[config.mk]
export PLATFORM = asap7
export DESIGN_NAME = multu_hilo_unit
export DESIGN_NICKNAME = d
export VERILOG_FILES = /design/src/rtl/multu_hilo_unit.sv
export SDC_FILE = /design/constraint.sdc
export NUM_CORES = 1
export LEC_CHECK = 0
export CAP_MARGIN = 20
export CORE_MARGIN = 0.75
export CORE_UTILIZATION = 55
export CORNER = TC
export DETAILED_ROUTE_END_ITERATION = 16
export DONT_BUFFER_PORTS = 1
export PLACE_DENSITY = 0.73
export SLEW_MARGIN = 20
export SYNTH_ARGS = -nofsm -noshare
export SYNTH_HDL_FRONTEND = slang
export SYNTH_SLANG_ARGS = --single-unit
[constraint.sdc]
# times in ps, capacitances in fF
create_clock -name i_clk -period 1106 [get_ports i_clk]
set_input_delay 276.5 -clock i_clk [delete_from_list [all_inputs] [get_ports i_clk]]
set_output_delay 276.5 -clock i_clk [all_outputs]
set_load 2 [all_outputs]
[src/rtl/multu_hilo_unit.sv]
// Iterative radix-2 unsigned multiplier with HI/LO result registers.
// Serves MULTU, MFHI and MFLO, and stalls the datapath while a product is in flight.
module multu_hilo_unit #(
   parameter int WIDTH = 32
) (
   input  logic             i_clk,
   input  logic             i_reset,
   input  logic             i_start,
   input  logic [WIDTH-1:0] i_srca,
   input  logic [WIDTH-1:0] i_srcb,
   input  logic             i_rd_req,
   input  logic             i_rd_hi,
   output logic [WIDTH-1:0] o_rdata,
   output logic [WIDTH-1:0] o_hi,
   output logic [WIDTH-1:0] o_lo,
   output logic             o_busy,
   output logic             o_done,
   output logic             o_stall
);

   localparam int CW = $clog2(WIDTH + 1);
   localparam logic [CW-1:0] COUNT_INIT = CW'(WIDTH);

   typedef enum logic {
      IDLE,
      RUN
   } state_t;

   state_t               r_state;
   state_t               w_stateNext;
   logic [2*WIDTH-1:0]   r_mcand;
   logic [2*WIDTH-1:0]   r_acc;
   logic [2*WIDTH-1:0]   w_accNext;
   logic [WIDTH-1:0]     r_mplier;
   logic [WIDTH-1:0]     r_hi;
   logic [WIDTH-1:0]     r_lo;
   logic [CW-1:0]        r_count;
   logic                 r_done;
   logic                 w_accept;
   logic                 w_finish;

   always_ff @(posedge i_clk) begin
      if (i_reset) begin
         r_state <= IDLE;
      end else begin
         r_state <= w_stateNext;
      end
   end

   // A start arriving while RUN is deliberately not accepted; the stalled datapath re-presents it.
   always_comb begin
      w_stateNext = r_state;
      w_accept    = 1'b0;
      w_finish    = 1'b0;
      case (r_state)
         IDLE: begin
            if (i_start) begin
               w_accept    = 1'b1;
               w_stateNext = RUN;
            end
         end
         RUN: begin
            if (r_count == CW'(1)) begin
               w_finish    = 1'b1;
               w_stateNext = IDLE;
            end
         end
         default: w_stateNext = IDLE;
      endcase
   end

   assign w_accNext = r_mplier[0] ? (r_acc + r_mcand) : r_acc;

   always_ff @(posedge i_clk) begin
      if (i_reset) begin
         r_mcand  <= '0;
         r_mplier <= '0;
         r_acc    <= '0;
         r_count  <= '0;
         r_hi     <= '0;
         r_lo     <= '0;
         r_done   <= 1'b0;
      end else begin
         r_done <= 1'b0;
         if (w_accept) begin
            r_mcand  <= {{WIDTH{1'b0}}, i_srca};
            r_mplier <= i_srcb;
            r_acc    <= '0;
            r_count  <= COUNT_INIT;
         end else if (r_state == RUN) begin
            r_acc    <= w_accNext;
            r_mcand  <= r_mcand << 1;
            r_mplier <= r_mplier >> 1;
            r_count  <= r_count - CW'(1);
            // The last partial product is folded in directly so HI/LO land on the same edge.
            if (w_finish) begin
               {r_hi, r_lo} <= w_accNext;
               r_done       <= 1'b1;
            end
         end
      end
   end

   assign o_hi    = r_hi;
   assign o_lo    = r_lo;
   assign o_busy  = (r_state == RUN);
   assign o_done  = r_done;
   assign o_stall = o_busy & (i_start | i_rd_req);
   assign o_rdata = i_rd_hi ? r_hi : r_lo;

endmodule

[asap7_excerpts/config.mk]
# Excerpt of asap7/config.mk
# The design's config.mk overrides what is set with ?=.
export DONT_USE_CELLS          = *x1p*_ASAP7* *xp*_ASAP7*
export DONT_USE_CELLS          += SDF* ICG*
export PLACE_DENSITY ?= 0.60
export MIN_ROUTING_LAYER       ?= M2
export MIN_CLK_ROUTING_LAYER   ?= M4
export MAX_ROUTING_LAYER       ?= M7
[asap7_excerpts/tech.lef]
# Excerpt of asap7/lef/asap7_tech_1x_201209.lef
LAYER M1
  TYPE ROUTING ;
  DIRECTION VERTICAL ;
  PITCH 0.036 ;
  WIDTH 0.018 ;
END M1
LAYER M2
  TYPE ROUTING ;
  DIRECTION HORIZONTAL ;
  WIDTH 0.018 ;
  PITCH 0.045 0.036 ;
END M2
LAYER M3
  TYPE ROUTING ;
  DIRECTION VERTICAL ;
  PITCH 0.036 ;
  WIDTH 0.018 ;
END M3
LAYER M4
  TYPE ROUTING ;
  DIRECTION HORIZONTAL ;
  PITCH 0.048 ;
  WIDTH 0.024 ;
END M4
LAYER M5
  TYPE ROUTING ;
  DIRECTION VERTICAL ;
  PITCH 0.048 ;
  WIDTH 0.024 ;
END M5
LAYER M6
  TYPE ROUTING ;
  DIRECTION HORIZONTAL ;
  PITCH 0.064 ;
  WIDTH 0.032 ;
END M6
LAYER M7
  TYPE ROUTING ;
  DIRECTION VERTICAL ;
  PITCH 0.064 ;
  WIDTH 0.032 ;
  TYPE ROUTING ;
  DIRECTION VERTICAL ;
END M7
# Excerpt of asap7/lef/asap7sc7p5t_28_R_1x_220121a.lef
SITE asap7sc7p5t
  CLASS CORE ;
  SIZE 0.054 BY 0.270 ;
END asap7sc7p5t
[asap7_excerpts/setRC.tcl]
# Excerpt of asap7/setRC.tcl
# kohm/um and fF/um, for estimates until the routed wires are extracted.
set_layer_rc -layer M2 -resistance 4.62311E-02 -capacitance 1.84542E-01
set_layer_rc -layer M3 -resistance 3.63251E-02 -capacitance 1.53955E-01
set_layer_rc -layer M4 -resistance 2.03083E-02 -capacitance 1.89434E-01
set_layer_rc -layer M5 -resistance 1.93005E-02 -capacitance 1.71593E-01
set_layer_rc -layer M6 -resistance 1.18619E-02 -capacitance 1.76146E-01
set_layer_rc -layer M7 -resistance 1.25311E-02 -capacitance 1.47030E-01
set_wire_rc -signal -resistance 3.23151E-02 -capacitance 1.73323E-01
set_wire_rc -clock -resistance 5.13971E-02 -capacitance 1.44549E-01
[asap7_excerpts/cells.lib]
/* An excerpt, not the whole library; the values are those that the flow read. It holds, for a
   selection of cell families, the type with the most total area after synthesis of the first run.
   It also covers part of the worst setup path after layout of the first run. Some of that path's
   arcs have their delay table, with only the index points near the path's slews and loads. Further
   tables are examples, with their first few index points only. Units and nominal conditions, the
   same in each file, are given once. Other cells, attributes and tables are omitted. */
/* asap7/lib/NLDM/asap7sc7p5t_INVBUF_RVT_TT_nldm_220122.lib.gz */
library (asap7sc7p5t_INVBUF_RVT_TT_nldm_211120) {
  delay_model : table_lookup;
  capacitive_load_unit (1,ff);
  leakage_power_unit : "1pW";
  time_unit : "1ps";
  voltage_unit : "1V";
  nom_temperature : 25;
  nom_voltage : 0.7;
  operating_conditions (PVT_0P7V_25C) {
    process : 1;
    temperature : 25;
    voltage : 0.7;
  }
  lu_table_template (delay_template_7x7_x1) {
    variable_1 : input_net_transition;
    variable_2 : total_output_net_capacitance;
  }
  cell (BUFx3_ASAP7_75t_R) {
    area : 0.08748;
    pin (Y) {
      direction : output;
      function : "A";
      timing () {
        related_pin : "A";
        timing_sense : positive_unate;
        timing_type : combinational;
        cell_rise (delay_template_7x7_x1) {
          index_1 ("40, 80, 160");
          index_2 ("23.04, 46.08");
          values ( \
            "55.5787, 85.9752", \
            "62.842, 93.3083", \
            "72.6131, 103.187" \
          );
        }
      }
    }
    pin (A) {
      direction : input;
      capacitance : 0.62959;
    }
  }
  cell (INVx4_ASAP7_75t_R) {
    area : 0.08748;
    pin (Y) {
      direction : output;
      function : "!A";
      timing () {
        related_pin : "A";
        timing_sense : negative_unate;
        timing_type : combinational;
        cell_rise (delay_template_7x7_x1) {
          index_1 ("40, 80, 160");
          index_2 ("23.04, 46.08");
          values ( \
            "40.0879, 62.8896", \
            "54.0581, 77.8081", \
            "74.2495, 105.985" \
          );
        }
      }
    }
    pin (A) {
      direction : input;
      capacitance : 2.33645;
    }
  }
}
/* asap7/lib/NLDM/asap7sc7p5t_OA_RVT_TT_nldm_211120.lib.gz */
library (asap7sc7p5t_OA_RVT_TT_nldm_211120) {
  cell (OA211x2_ASAP7_75t_R) {
    area : 0.11664;
    leakage_power () {
      value : 158.446;
    }
    pin (Y) {
      direction : output;
      function : "(A1 * B * C) + (A2 * B * C)";
    }
    pin (A1) {
      direction : input;
      capacitance : 0.488092;
    }
    pin (A2) {
      direction : input;
      capacitance : 0.516908;
    }
    pin (B) {
      direction : input;
      capacitance : 0.393812;
    }
    pin (C) {
      direction : input;
      capacitance : 0.404454;
    }
  }
}
/* asap7/lib/NLDM/asap7sc7p5t_SEQ_RVT_TT_nldm_220123.lib */
library (asap7sc7p5t_SEQ_RVT_TT_nldm_220123) {
  lu_table_template (delay_template_7x7) {
    variable_1 : input_net_transition;
    variable_2 : total_output_net_capacitance;
  }
  power_lut_template (passive_power_template_7x1) {
    variable_1 : input_transition_time;
  }
  cell (DFFHQNx1_ASAP7_75t_R) {
    area : 0.2916;
    leakage_power () {
      value : 229.737;
    }
    pin (QN) {
      direction : output;
      function : "IQN";
    }
    pin (CLK) {
      direction : input;
      capacitance : 0.474736;
      internal_power () {
        when : "(!D * !QN)";
        fall_power (passive_power_template_7x1) {
          index_1 ("5, 10");
          values ( \
            "0.573837, 0.570405" \
          );
        }
      }
    }
    pin (D) {
      direction : input;
      capacitance : 0.558822;
    }
    ff (IQN,IQNN) {
      clocked_on : "CLK";
      next_state : "!D";
    }
  }
  cell (DFFHQNx3_ASAP7_75t_R) {
    area : 0.32076;
    pin (QN) {
      direction : output;
      function : "IQN";
      timing () {
        related_pin : "CLK";
        timing_sense : non_unate;
        timing_type : rising_edge;
        cell_fall (delay_template_7x7) {
          index_1 ("5, 10, 20");
          index_2 ("46.08, 92.16");
          values ( \
            "136.985, 189.177", \
            "138.738, 190.93", \
            "142.064, 194.257" \
          );
        }
      }
    }
    pin (CLK) {
      direction : input;
      capacitance : 0.475262;
    }
    pin (D) {
      direction : input;
      capacitance : 0.55868;
    }
    ff (IQN,IQNN) {
      clocked_on : "CLK";
      next_state : "!D";
    }
  }
}
/* asap7/lib/NLDM/asap7sc7p5t_SIMPLE_RVT_TT_nldm_211120.lib.gz */
library (asap7sc7p5t_SIMPLE_RVT_TT_nldm_211120) {
  cell (NAND2x1_ASAP7_75t_R) {
    area : 0.08748;
    leakage_power () {
      value : 91.2355;
    }
    pin (Y) {
      direction : output;
      function : "(!A) + (!B)";
    }
    pin (A) {
      direction : input;
      capacitance : 0.990183;
    }
    pin (B) {
      direction : input;
      capacitance : 0.990331;
    }
  }
}
### Word level (Yosys, flattened, before mapping)

Index checks and enable logic that the tools add are counted.

* $add $sub $neg: 2
* eq/ne operators: 1
* bitwise operators: 4
* multiplexer cells: 15
* reduce and logical (&&, ||, !) cells: 4

Operators by type and width (count)
* 32-bit 2-to-1 mux: 5
* 64-bit adder: 1
* 64-bit 2-to-1 mux: 1
* 6-bit 2-to-1 mux: 2
* 6-bit by 1-bit == test with 1-bit output (second input constant): 1
* 1-bit 2-to-1 mux: 6
* 6-bit by 1-bit subtractor with 6-bit output (second input constant): 1
* 3-bit AND reduction: 1
* 3-bit OR reduction: 1
* 1-bit NOT: 2
* 1-bit one-hot mux with 2 select lines: 1
* 2-bit nonzero test: 1
* 2-bit OR reduction: 1
* 1-bit bitwise AND: 1
* 1-bit bitwise OR: 1

* word-level logic and storage cells: 36
* output and inout port bits: 99
* input port bits: 69
* bits in registers: 232

### Longest topological paths before layout

Gate-level depths: netlist of the first run.

* depth in word-level cells: 4
* gate-level depth with buffers: 12
* depth with buffers taken out: 11

### Least setup slack after synthesis of the first run

No wires, ideal clock.

* path kind: in2out
* from: input port i_start
* to: output port o_stall
* required time: 829.5 ps
* data arrival time: 390.9 ps
* setup slack: 438.6 ps
* stages: 4
* path buffers: 3
* path through: BUFx2 -> BUFx2 -> BUFx2 -> OA21x2

* cells in the longest elaborated chain, start to end: 2

RTL lines
* start: declaration: line 8 `input logic i_start,`
* 1-bit bitwise OR: line 108 `assign o_stall = o_busy & (i_start | i_rd_req);`
* 1-bit bitwise AND: line 108
* end: declaration: line 18 `output logic o_stall`

Every way passes these cells.

### Worst setup path after layout of the first run

* from: register r_state, in the netlist o_busy
* to: output port o_busy

RTL lines
* start: declaration: line 29 `state_t r_state;`
* start signal: assignment: line 46 `r_state <= w_stateNext;`
* end: declaration: line 16 `output logic o_busy,`

No word-level cell between the ends.

### The excerpt's cells in the synthesized netlist of the first run

Cells by type
* DFFHQNx1: count 232, area of all instances 67.651 µm²
* NAND2x1: count 240, area of all instances 20.995 µm²
* OA211x2: count 161, area of all instances 18.779 µm²
* BUFx3: count 47, area of all instances 4.112 µm²
* other types (51): count 1662, area of all instances 176.374 µm²
* total: count 2342, area of all instances 287.911 µm²

### Cell delays on the worst setup path of the routed design of the first run

With extracted wires. A load is pins plus wire; the timer also models wire resistance, so a delay can differ from the table's value at that load.

* path kind: reg2out
* launch clock arrival: 84.3 ps

Arc by arc
* DFFHQNx3: arc CLK to QN, edge in and out rise to fall, input wire delay 0.0 ps, input slew 16.2 ps, load capacitance 47.06 fF, arc delay 131.3 ps
* INVx4: arc A to Y, edge in and out fall to rise, input wire delay 3.2 ps, input slew 145.8 ps, load capacitance 42.77 fF, arc delay 86.3 ps
* BUFx3: arc A to Y, edge in and out rise to rise, input wire delay 3.7 ps, input slew 144.7 ps, load capacitance 40.69 fF, arc delay 90.5 ps

* data arrival time: 409.2 ps
* required time: 829.5 ps
* setup slack: 420.3 ps

==> results by group, run 1 <==
Layout
  – Share of cells above drive strength 1: 33.9%
  – Utilization after layout: 54.3%
  – Most frequent cells in the layout: NAND2x1, DFFHQNx1, INVx1
  – Ant diodes: 0
  – Synthesis-to-layout area growth: -2.30%
  – Most common cell after layout, fill and taps aside: NAND2x1
  – Fin nets: 2213
  – Fill cells: 2625

CTS
  – TritonCTS clock tree: done
  – Clk buf depth: 3
  – H-tree levels: 1
  – Root Driver: BUFx8
  – Post-CTS Resized: 0
  – Clock Pin Slew Worst Setup and Hold Paths: 17 ps
  – CTS sink cnt: 232
  – Post-CTS setup repair buffer count: 0
  – Skew-Pair Late Insertion Delay: 89 ps
  – # hold bufs at CTS: 0
  – Num CTS Buffers: 14

Timing
  – RSZ-0062 raised after global routing: false
  – Fmax: 1.46 GHz
  – Max-slew violation count: 5
  – Clk_skew: 9.69 ps
  – Setup TNS: 0 ps
  – Final min period: 686 ps
  – Final period utilization: 62.0%
  – Worst slew margin: -0.966%
  – Worst Tran Pin Value: 323 ps
  – Final setup viols: 0
  – Final hold vios: 0

Synthesis
  – Post-synthesis compound-gate area fraction: 31.0%
  – Mean Syn Cell Area: 0.123 sq um
  – Number of distinct library cells after synthesis: 55
  – Largest family of logic cells by synthesized area: compound AO/OA/AOI/OAI gates
  – Synth Warn #: 1
  – Xor and xnor fraction of the mapped netlist area: 8.41%
  – Syn Nets: 2412
  – Cells after synthesis: 2342
  – Seq/Total Area, Yosys: 23.5%
  – Cell area after synthesis: 288 sq um
  – #FFs+latches synth: 232
  – Simple-gate share of the synthesized area: 26.7%
  – Main synth FF type: DFFHQNx1
  – Post-synthesis adder-cell area fraction: 1.41%
  – Asr flop ratio synth: 0%

Routing
  – 1st-pass router iterations: 5
  – Routed len/inst: 3.12 um
  – Vias: 21500
  – Drt first-iter violations: 528
  – Vias per std cell: 9.28
  – Drt drc: 0
  – Post-route ant nets: 0
  – Drt total wl: 7240 um

Critical path
  – CP endpoint kind: primary output
  – Crit path kind: flip-flop to primary output
  – Worst r2r path cells: 8
  – CP required: 830 ps
  – CP Launch Type: flip-flop
  – Worst Setup SP: o_busy
  – Critical Path AT: 409 ps
  – Worst Path Max Fanout: 70
  – Reg2Reg Launch Point: o_busy

Placement
  – Dpl hpwl: 5410 um
  – I/O Buffers: 0
  – GP Congestion: 0.666

Die
  – Die Wd: 24.4 um
  – Die area: 594 sq um
  – Core footprint: 518 sq um
  – I/O pin cnt: 168
  – Initial Utilization: 55.6%
  – Chip Height: 24.4 um
  – Row Count: 84

Run status
  – Status: complete, but fails checks
  – Failing checks: max-slew violations

Global route
  – Total gr overflow: 0
  – First-pass GRT wire length: 10500 um
  – Total GRT Usage: 14.2%
  – Largest net degree at the start of global routing: 134
  – Vias in the first global route: 18400

Run
  – Max_cap viols: 0

Power
  – Pwr Total: 567 uW
  – Leakage Power: 0.259 uW
  – Pwr Density: 2020 nW/um^2
  – Worst VDD drop: 0.00117 V

Min path
  – WHS Path Cells: 1
  – Type of the worst min-delay path: flip-flop to flip-flop
  – HP Start: o_lo[8]
worst max-delay path, cell delays in order, from the launching register on:
cell and delay, ps:
DFFHQNx3 131, INVx4 86, BUFx3 90
cell type report:
type | count | area (sq um) | area share (%)
Clock buffer | 19 | 4.93 | 1.75
Tap cell | 168 | 4.90 | 1.74
Multi-Input combinational cell | 1710 | 195 | 69.1
Timing Repair Buffer | 10 | 1.11 | 0.394
Sequential cell | 232 | 67.7 | 24.1
Clock inverter | 5 | 0.423 | 0.150
Inverter | 175 | 7.73 | 2.75
synthesized netlist by cell type, types with 31 or more instances:
cell / instances / area share [%]
XOR2x2: 78 / 4.3
AO21x1: 91 / 2.8
OR3x1: 96 / 2.9
AND3x1: 84 / 2.6
OA211x2: 161 / 6.5
OAI21x1: 69 / 2.8
DFFHQNx1: 232 / 23
AOI21x1: 46 / 1.9
NOR2x1: 78 / 2.4
AOI211x1: 78 / 4.7
OA21x2: 107 / 3.8
XNOR2x2: 62 / 3.5
AND4x1: 73 / 2.6
INVx1: 175 / 2.7
OR2x2: 63 / 1.9
NAND2x1: 240 / 7.3
BUFx3: 47 / 1.4
OR4x1: 31 / 1.1
BUFx2: 160 / 4.1
AND2x2: 111 / 3.4
state kept, by name, indices dropped and copies added (netlist names):
signal and flops:
o_hi 32, o_done 1, o_busy 1, r_count 6
r_mplier 32, o_lo 32, r_acc 64, r_mcand 64
cells by family after synthesis:
family,count (synthesis)
adder cells (fa/ha/maj),30
flip-flops,232
buffers and inverters,400
AO/OA/AOI/OAI,699
AND/OR/NAND/NOR,831
XOR/XNOR,150
stage by stage:
| step | cells | hold WS (ps) | setup slack (ps) | cell area (sq um) |
|---|---|---|---|---|
| 3_5_place_dp | 2295 | 52.7 | 505 | 276 |
| 2_1_floorplan | 2342 | 50.5 | 439 | 288 |
| 5_1_grt | 2319 | 53.4 | 401 | 281 |
| 4_1_cts | 2319 | 52.7 | 414 | 281 |
| 6_report | 2319 | 52.5 | 420 | 281 |
| 3_3_place_gp | 2295 | 52.3 | 505 | 276 |
where the power goes:
part           total [uW]  internal [uW]  switching (uW)
clock                 187           95.3            92.1
combinational        97.4           43.8            53.5
sequential            283            262            21.0
total                 567            401             167
final timing paths:
kind              endpoint  slack [ps]
setup / recovery    o_busy         420
hold / removal     o_lo[8]          52
setup reg to reg   o_hi[8]         520
hold reg to reg    o_lo[8]          52
per-layer routing:
metal	vias to the layer above	wire length, um	GRT usage, %
M6	2	0	0
M5	2	268	2.83
M4	180	925	3.92
M2	11900	2450	31.7
M3	1577	3580	30.0
M7	-	3	0
M1	7886	-	-
Power figures use the tool's default switching activity.
==> run 2: changes to the inputs <==
- PLACE_DENSITY: 0.73 -> 0.76
- clock period: 1106 -> 560 ps (I/O delays scaled with it)
==> run 2 against run 1 <==
The run now ends clean. Non-clock buffer count up 11. Via count rose by 0.75%. Combinational power increased by 100%. Worst hold slack better by 0.41 ps. Register-to-register slack got worse by 430 ps. First-iteration DRC count up 9.8%. Clock-buffer cell count up 3. Sequential share of layout area shrank 0.17 points. Setup slack lost 330 ps. Flip-flop and latch count unchanged. Critical endpoint is now o_hi[22]. Cell count rose by 0.47%. Critical path depth up 3.
==> results by group, run 2 (synthesis gave the netlist of run 1 again) <==
Layout
  – Share of cells above drive strength 1: 34.3%
  – Most frequent cells in the layout: NAND2x1, DFFHQNx1, INVx1
  – Fin nets: 2225
  – Ant diodes: 0
  – Synthesis-to-layout area growth: -1.62%
  – Biggest registers after layout: r_acc: 64 flops, r_mcand: 64 flops
  – Fill cells: 2541
  – Most common cell after layout, fill and taps aside: NAND2x1

CTS
  – H-tree levels: 1
  – Skew-Pair Late Insertion Delay: 87 ps
  – Clk buf depth: 3
  – Num CTS Buffers: 15
  – Root Driver: BUFx8
  – Clock Pin Slew Worst Setup and Hold Paths: 17 ps
  – TritonCTS clock tree: done
  – CTS sink cnt: 232
  – # hold bufs at CTS: 0
  – Post-CTS Resized: 0
  – Post-CTS setup repair buffer count: 0

Critical path
  – CP Launch Type: flip-flop
  – Worst r2r path cells: 5
  – CP cell instances: INVx4, AND4x1, NOR2x1, AO32x1, OR3x1
  – Setup slack, reg-to-reg: 90 ps
  – Crit path to: o_hi[22]
  – Crit-path max cell delay: 109 ps
  – Reg2reg end: o_hi[22]
  – CP endpoint kind: flip-flop
  – Critical Path AT: 547 ps
  – Worst Setup SP: o_busy
  – Worst Path Max Fanout: 35
  – CP max-delay cell: DFFHQNx3
  – Crit path kind: flip-flop to flip-flop
  – CP required: 637 ps
  – Reg2Reg Launch Point: o_busy

Timing
  – RSZ-0062 raised after global routing: false
  – Final hold vios: 0
  – Worst Tran Pin Value: 251 ps
  – Clk_skew: 9.34 ps
  – Final min period: 470 ps
  – Final setup viols: 0
  – Final period utilization: 83.9%
  – Fmax: 2.13 GHz
  – Worst slew margin: 21.6%
  – Max-slew violation count: 0
  – Setup TNS: 0 ps

Die
  – Core footprint: 518 sq um
  – Chip Height: 24.4 um
  – Die Wd: 24.4 um
  – Initial Utilization: 55.6%
  – I/O pin cnt: 168
  – Die area: 594 sq um
  – Row Count: 84

Routing
  – 1st-pass router iterations: 4
  – Drt drc: 0
  – Routed len/inst: 3.10 um
  – Post-route ant nets: 0
  – Drt first-iter violations: 580
  – Vias: 21700
  – Vias per std cell: 9.30
  – Drt total wl: 7220 um

Global route
  – Grt M3 use: 29.1%
  – Total gr overflow: 0
  – M4 usage: 3.23%
  – Largest net degree at the start of global routing: 134
  – First-pass GRT wire length: 10500 um
  – Vias in the first global route: 18600
  – Busiest grt layer: M2
  – M2 global-route usage: 32.0%
  – Total GRT Usage: 14.1%

Placement
  – Dpl hpwl: 5430 um
  – GP Congestion: 0.669
  – I/O Buffers: 0

Power
  – Pwr Density: 4090 nW/um^2
  – Worst VDD drop: 0.00210 V
  – Leakage Power: 0.262 uW
  – Pwr Total: 1160 uW

Run
  – Max_cap viols: 0

Min path
  – Type of the worst min-delay path: flip-flop to flip-flop

Run status
  – Status: finished, final reports clean
## run 2: how the worst min path moves through the flow
stage,start,to,slack [ps],cells past startpoint
4_1_cts,o_lo[11],o_lo[11],53,1
5_1_grt,o_lo[9],o_lo[9],54,1
3_3_place_gp,o_lo[9],o_lo[9],53,1
3_5_place_dp,o_lo[11],o_lo[11],53,1
6_report,o_lo[11],o_lo[11],53,1
2_1_floorplan,o_lo[5],o_lo[5],50,1
## run 2: metrics by stage
step | util, % | area [sq um] | cells | hold slack, ps | setup WS, ps
after global placement | 53.5 | 277 | 2306 | 52.7 | 107
after global routing | 54.7 | 283 | 2330 | 54.4 | 81.6
after CTS | 54.7 | 283 | 2330 | 53.0 | 95.4
after detailed placement | 53.5 | 277 | 2306 | 53.0 | 102
after floorplan | - | 288 | 2342 | 50.5 | 131
final | 54.7 | 283 | 2330 | 52.9 | 90.2
## run 2: routing by layer
metal	wire length [um]	share of wire [%]	vias up
M7	0	0	-
M1	-	-	7904
M3	3510	49	1716
M4	887	12	228
M2	2450	34	11800
M6	4	0.055	0
M5	354	4.9	4
## run 2: report_power, final
part | switching (uW) | total, uW | internal (uW)
sequential | 39.0 | 556 | 517
clock | 187 | 407 | 219
combinational | 108 | 196 | 87.6
total | 334 | 1160 | 824
## run 2: layout make-up
class                           instances  area [sq um]  share of cell area (%)
Tap cell                              168          4.90                    1.73
Clock inverter                          2         0.510                   0.180
Clock buffer                           22          5.79                    2.04
Sequential cell                       232          67.7                    23.9
Inverter                              175          7.73                    2.73
Timing Repair Buffer                   21          2.13                   0.751
Multi-Input combinational cell       1710           195                    68.7
## run 2: worst max-delay path, delay by kind of cell (launching register included)
family                 cells  cell delay, ps
AND/OR/NAND/NOR            3             197
flip-flops                 1             109
AO/OA/AOI/OAI              1              70
buffers and inverters      1              57
==> run 3: changes to the inputs <==
- ABC_AREA: default -> 1
- clock period: 560 -> 381 ps (I/O delays scaled with it)
==> run 3 against run 2 <==
Clock power grew 47%. Wire length decreased by 3.3%. Critical path depth decreased by 3. First-iteration DRC count shrank 43%. Via count shrank 7.4%. Largest cell class unchanged.
==> results by group, run 3 <==
Run status
  – Status: finished, final reports clean

Synthesis
  – Synth Warn #: 1
  – Post-synth top area share: 24.1%
  – Number of distinct library cells after synthesis: 34
  – Asr flop ratio synth: 0%
  – Mean Syn Cell Area: 0.118 sq um
  – Commonest cells post-synth: NOR2x1, INVx1, AOI21x1
  – Top post-synthesis cells by area: DFFHQNx1, AOI21x1, OAI21x1
  – Syn Nets: 2444
  – Main synth FF type: DFFHQNx1
  – Cells after synthesis: 2374
  – Yosys top cell by area: DFFHQNx1
  – Seq/Total Area, Yosys: 24.1%
  – Cell area after synthesis: 281 sq um
  – #FFs+latches synth: 232
  – Most common cell in the netlist: NOR2x1

Global route
  – Total gr overflow: 0
  – First-pass GRT wire length: 10300 um
  – Largest net degree at the start of global routing: 77
  – Busiest grt layer: M2
  – M4 usage: 5.55%
  – Total GRT Usage: 14.3%
  – Grt M3 use: 29.2%
  – M2 global-route usage: 30.6%
  – Vias in the first global route: 18000

Timing
  – RSZ-0062 raised after global routing: false
  – Final hold vios: 0
  – Worst Tran Pin Value: 212 ps
  – Worst slew margin: 33.7%
  – Fmax: 2.69 GHz
  – Final min period: 372 ps
  – Final period utilization: 97.6%
  – Max-slew violation count: 0
  – Setup TNS: 0 ps
  – Clk_skew: 10.1 ps
  – Final setup viols: 0

Die
  – Die Wd: 24.1 um
  – Initial Utilization: 55.6%
  – Row Count: 83
  – I/O pin cnt: 168
  – Die area: 581 sq um
  – Chip Height: 24.1 um
  – Core footprint: 506 sq um

Critical path
  – CP max-delay cell: DFFHQNx3
  – CP Launch Type: flip-flop
  – Crit-path max cell delay: 83 ps
  – Crit path kind: flip-flop to primary output
  – CP endpoint kind: primary output
  – CP cell instances: INVx4, BUFx6f
  – CP required: 286 ps
  – Worst r2r path cells: 12
  – Critical Path AT: 277 ps
  – Worst Path Max Fanout: 31

Routing
  – Vias per std cell: 7.97
  – M3 WL: 3390 um
  – Drt total wl: 6970 um
  – Vias: 20100
  – Drt drc: 0
  – Drt first-iter violations: 331
  – 1st-pass router iterations: 4
  – Post-route ant nets: 0
  – M4 routed WL: 928 um
  – Routed len/inst: 2.77 um
  – Wl on M2: 2330 um

Layout
  – Finished Cell Area: 289 sq um
  – Ant diodes: 0
  – Biggest registers after layout: r_acc: 64 flops, r_mcand: 64 flops
  – Synthesis-to-layout area growth: 2.71%
  – Fin nets: 2413
  – Most frequent cells in the layout: NOR2x1, INVx1, AOI21x1
  – Multi-input gate area: 185 sq um
  – Most common cell after layout, fill and taps aside: NOR2x1
  – Fill cells: 2580
  – FF+latch area: 67.7 sq um
  – Share of cells above drive strength 1: 22.5%

Min path
  – Type of the worst min-delay path: input pin to flip-flop
  – WHS Path Cells: 2

Power
  – Worst VDD drop: 0.00389 V
  – Pwr Density: 6110 nW/um^2
  – Leakage Power: 0.260 uW

CTS
  – Clock Pin Slew Worst Setup and Hold Paths: 16 ps
  – Skew-Pair Late Insertion Delay: 90 ps
  – Clk buf depth: 3
  – H-tree levels: 1
  – TritonCTS clock tree: done
  – Num CTS Buffers: 15
  – Root Driver: BUFx8
  – CTS sink cnt: 232
  – Post-CTS setup repair buffer count: 0

Placement
  – Dpl hpwl: 5670 um
  – GP Congestion: 0.684
  – Placed Instance Area: 282 sq um
  – I/O Buffers: 0

Run
  – Max_cap viols: 0
[run 3: worst paths after layout]
kind                                    end  slack [ps]        from
worst max register to register    r_acc[43]          11   r_acc[19]
worst min register to register      o_hi[0]          54     o_hi[0]
worst max-delay path                 o_busy           9      o_busy
worst min-delay path            r_mcand[31]          12  i_srca[31]
[run 3: worst max-delay path, delay by kind of cell (launching register included)]
| kind | cells | cell delay (ps) |
|---|---|---|
| buf+inv | 2 | 81 |
| flops | 1 | 83 |
[run 3: cell type report]
type | count | area share [%]
inverters | 316 | 4.95
repair buffers | 102 | 3.51
well taps | 166 | 1.68
flip-flops and latches | 232 | 23.5
clock inverters | 3 | 0.207
clock buffers | 23 | 2.00
multi-input cells | 1676 | 64.2
[run 3: per-stage QoR]
stage	std cells	hold WS [ps]	util, %	power, uW	setup slack [ps]
final	2518	11.7	57.1	1760	9.10
after global routing	2518	6.81	57.1	1800	0.818
after detailed placement	2490	53.4	55.7	1180	17.4
after CTS	2516	4.65	57.0	1760	12.1
after global placement	2490	53.4	55.7	1180	20.7
after floorplan	2374	51.7	-	1150	30.1
[run 3: logic make-up (layout without fill, tap and decap cells)]
family                     Yosys count  in the layout  synth area share, %
adders and majority gates            2              2                0.119
DFF                                232            232                 24.1
and+or+nand+nor                    725            725                 25.7
buffers and inverters              466            444                 9.98
AOI/OAI and AO/OA                  813            813                 32.4
xor gates and xnor gates           136            136                 7.81
[run 3: layer usage]
layer  vias up  share of wire (%)
M1        7537                  -
M2       11000                 33
M3        1331                 49
M4         227                 13
M5           4                4.6
M6           2              0.014
M7           -                  0
[run 3: timing repair]
action	4_1_cts	5_1_grt
endpoints found under the hold margin	0	1
setup endpoints to repair	0	2
resized for setup	0	2
hold buffers	0	1
[run 3: where the power goes]
group | internal [uW] | switching, uW
clock network | 322 | 277
registers | 764 | 32.4
logic | 149 | 219
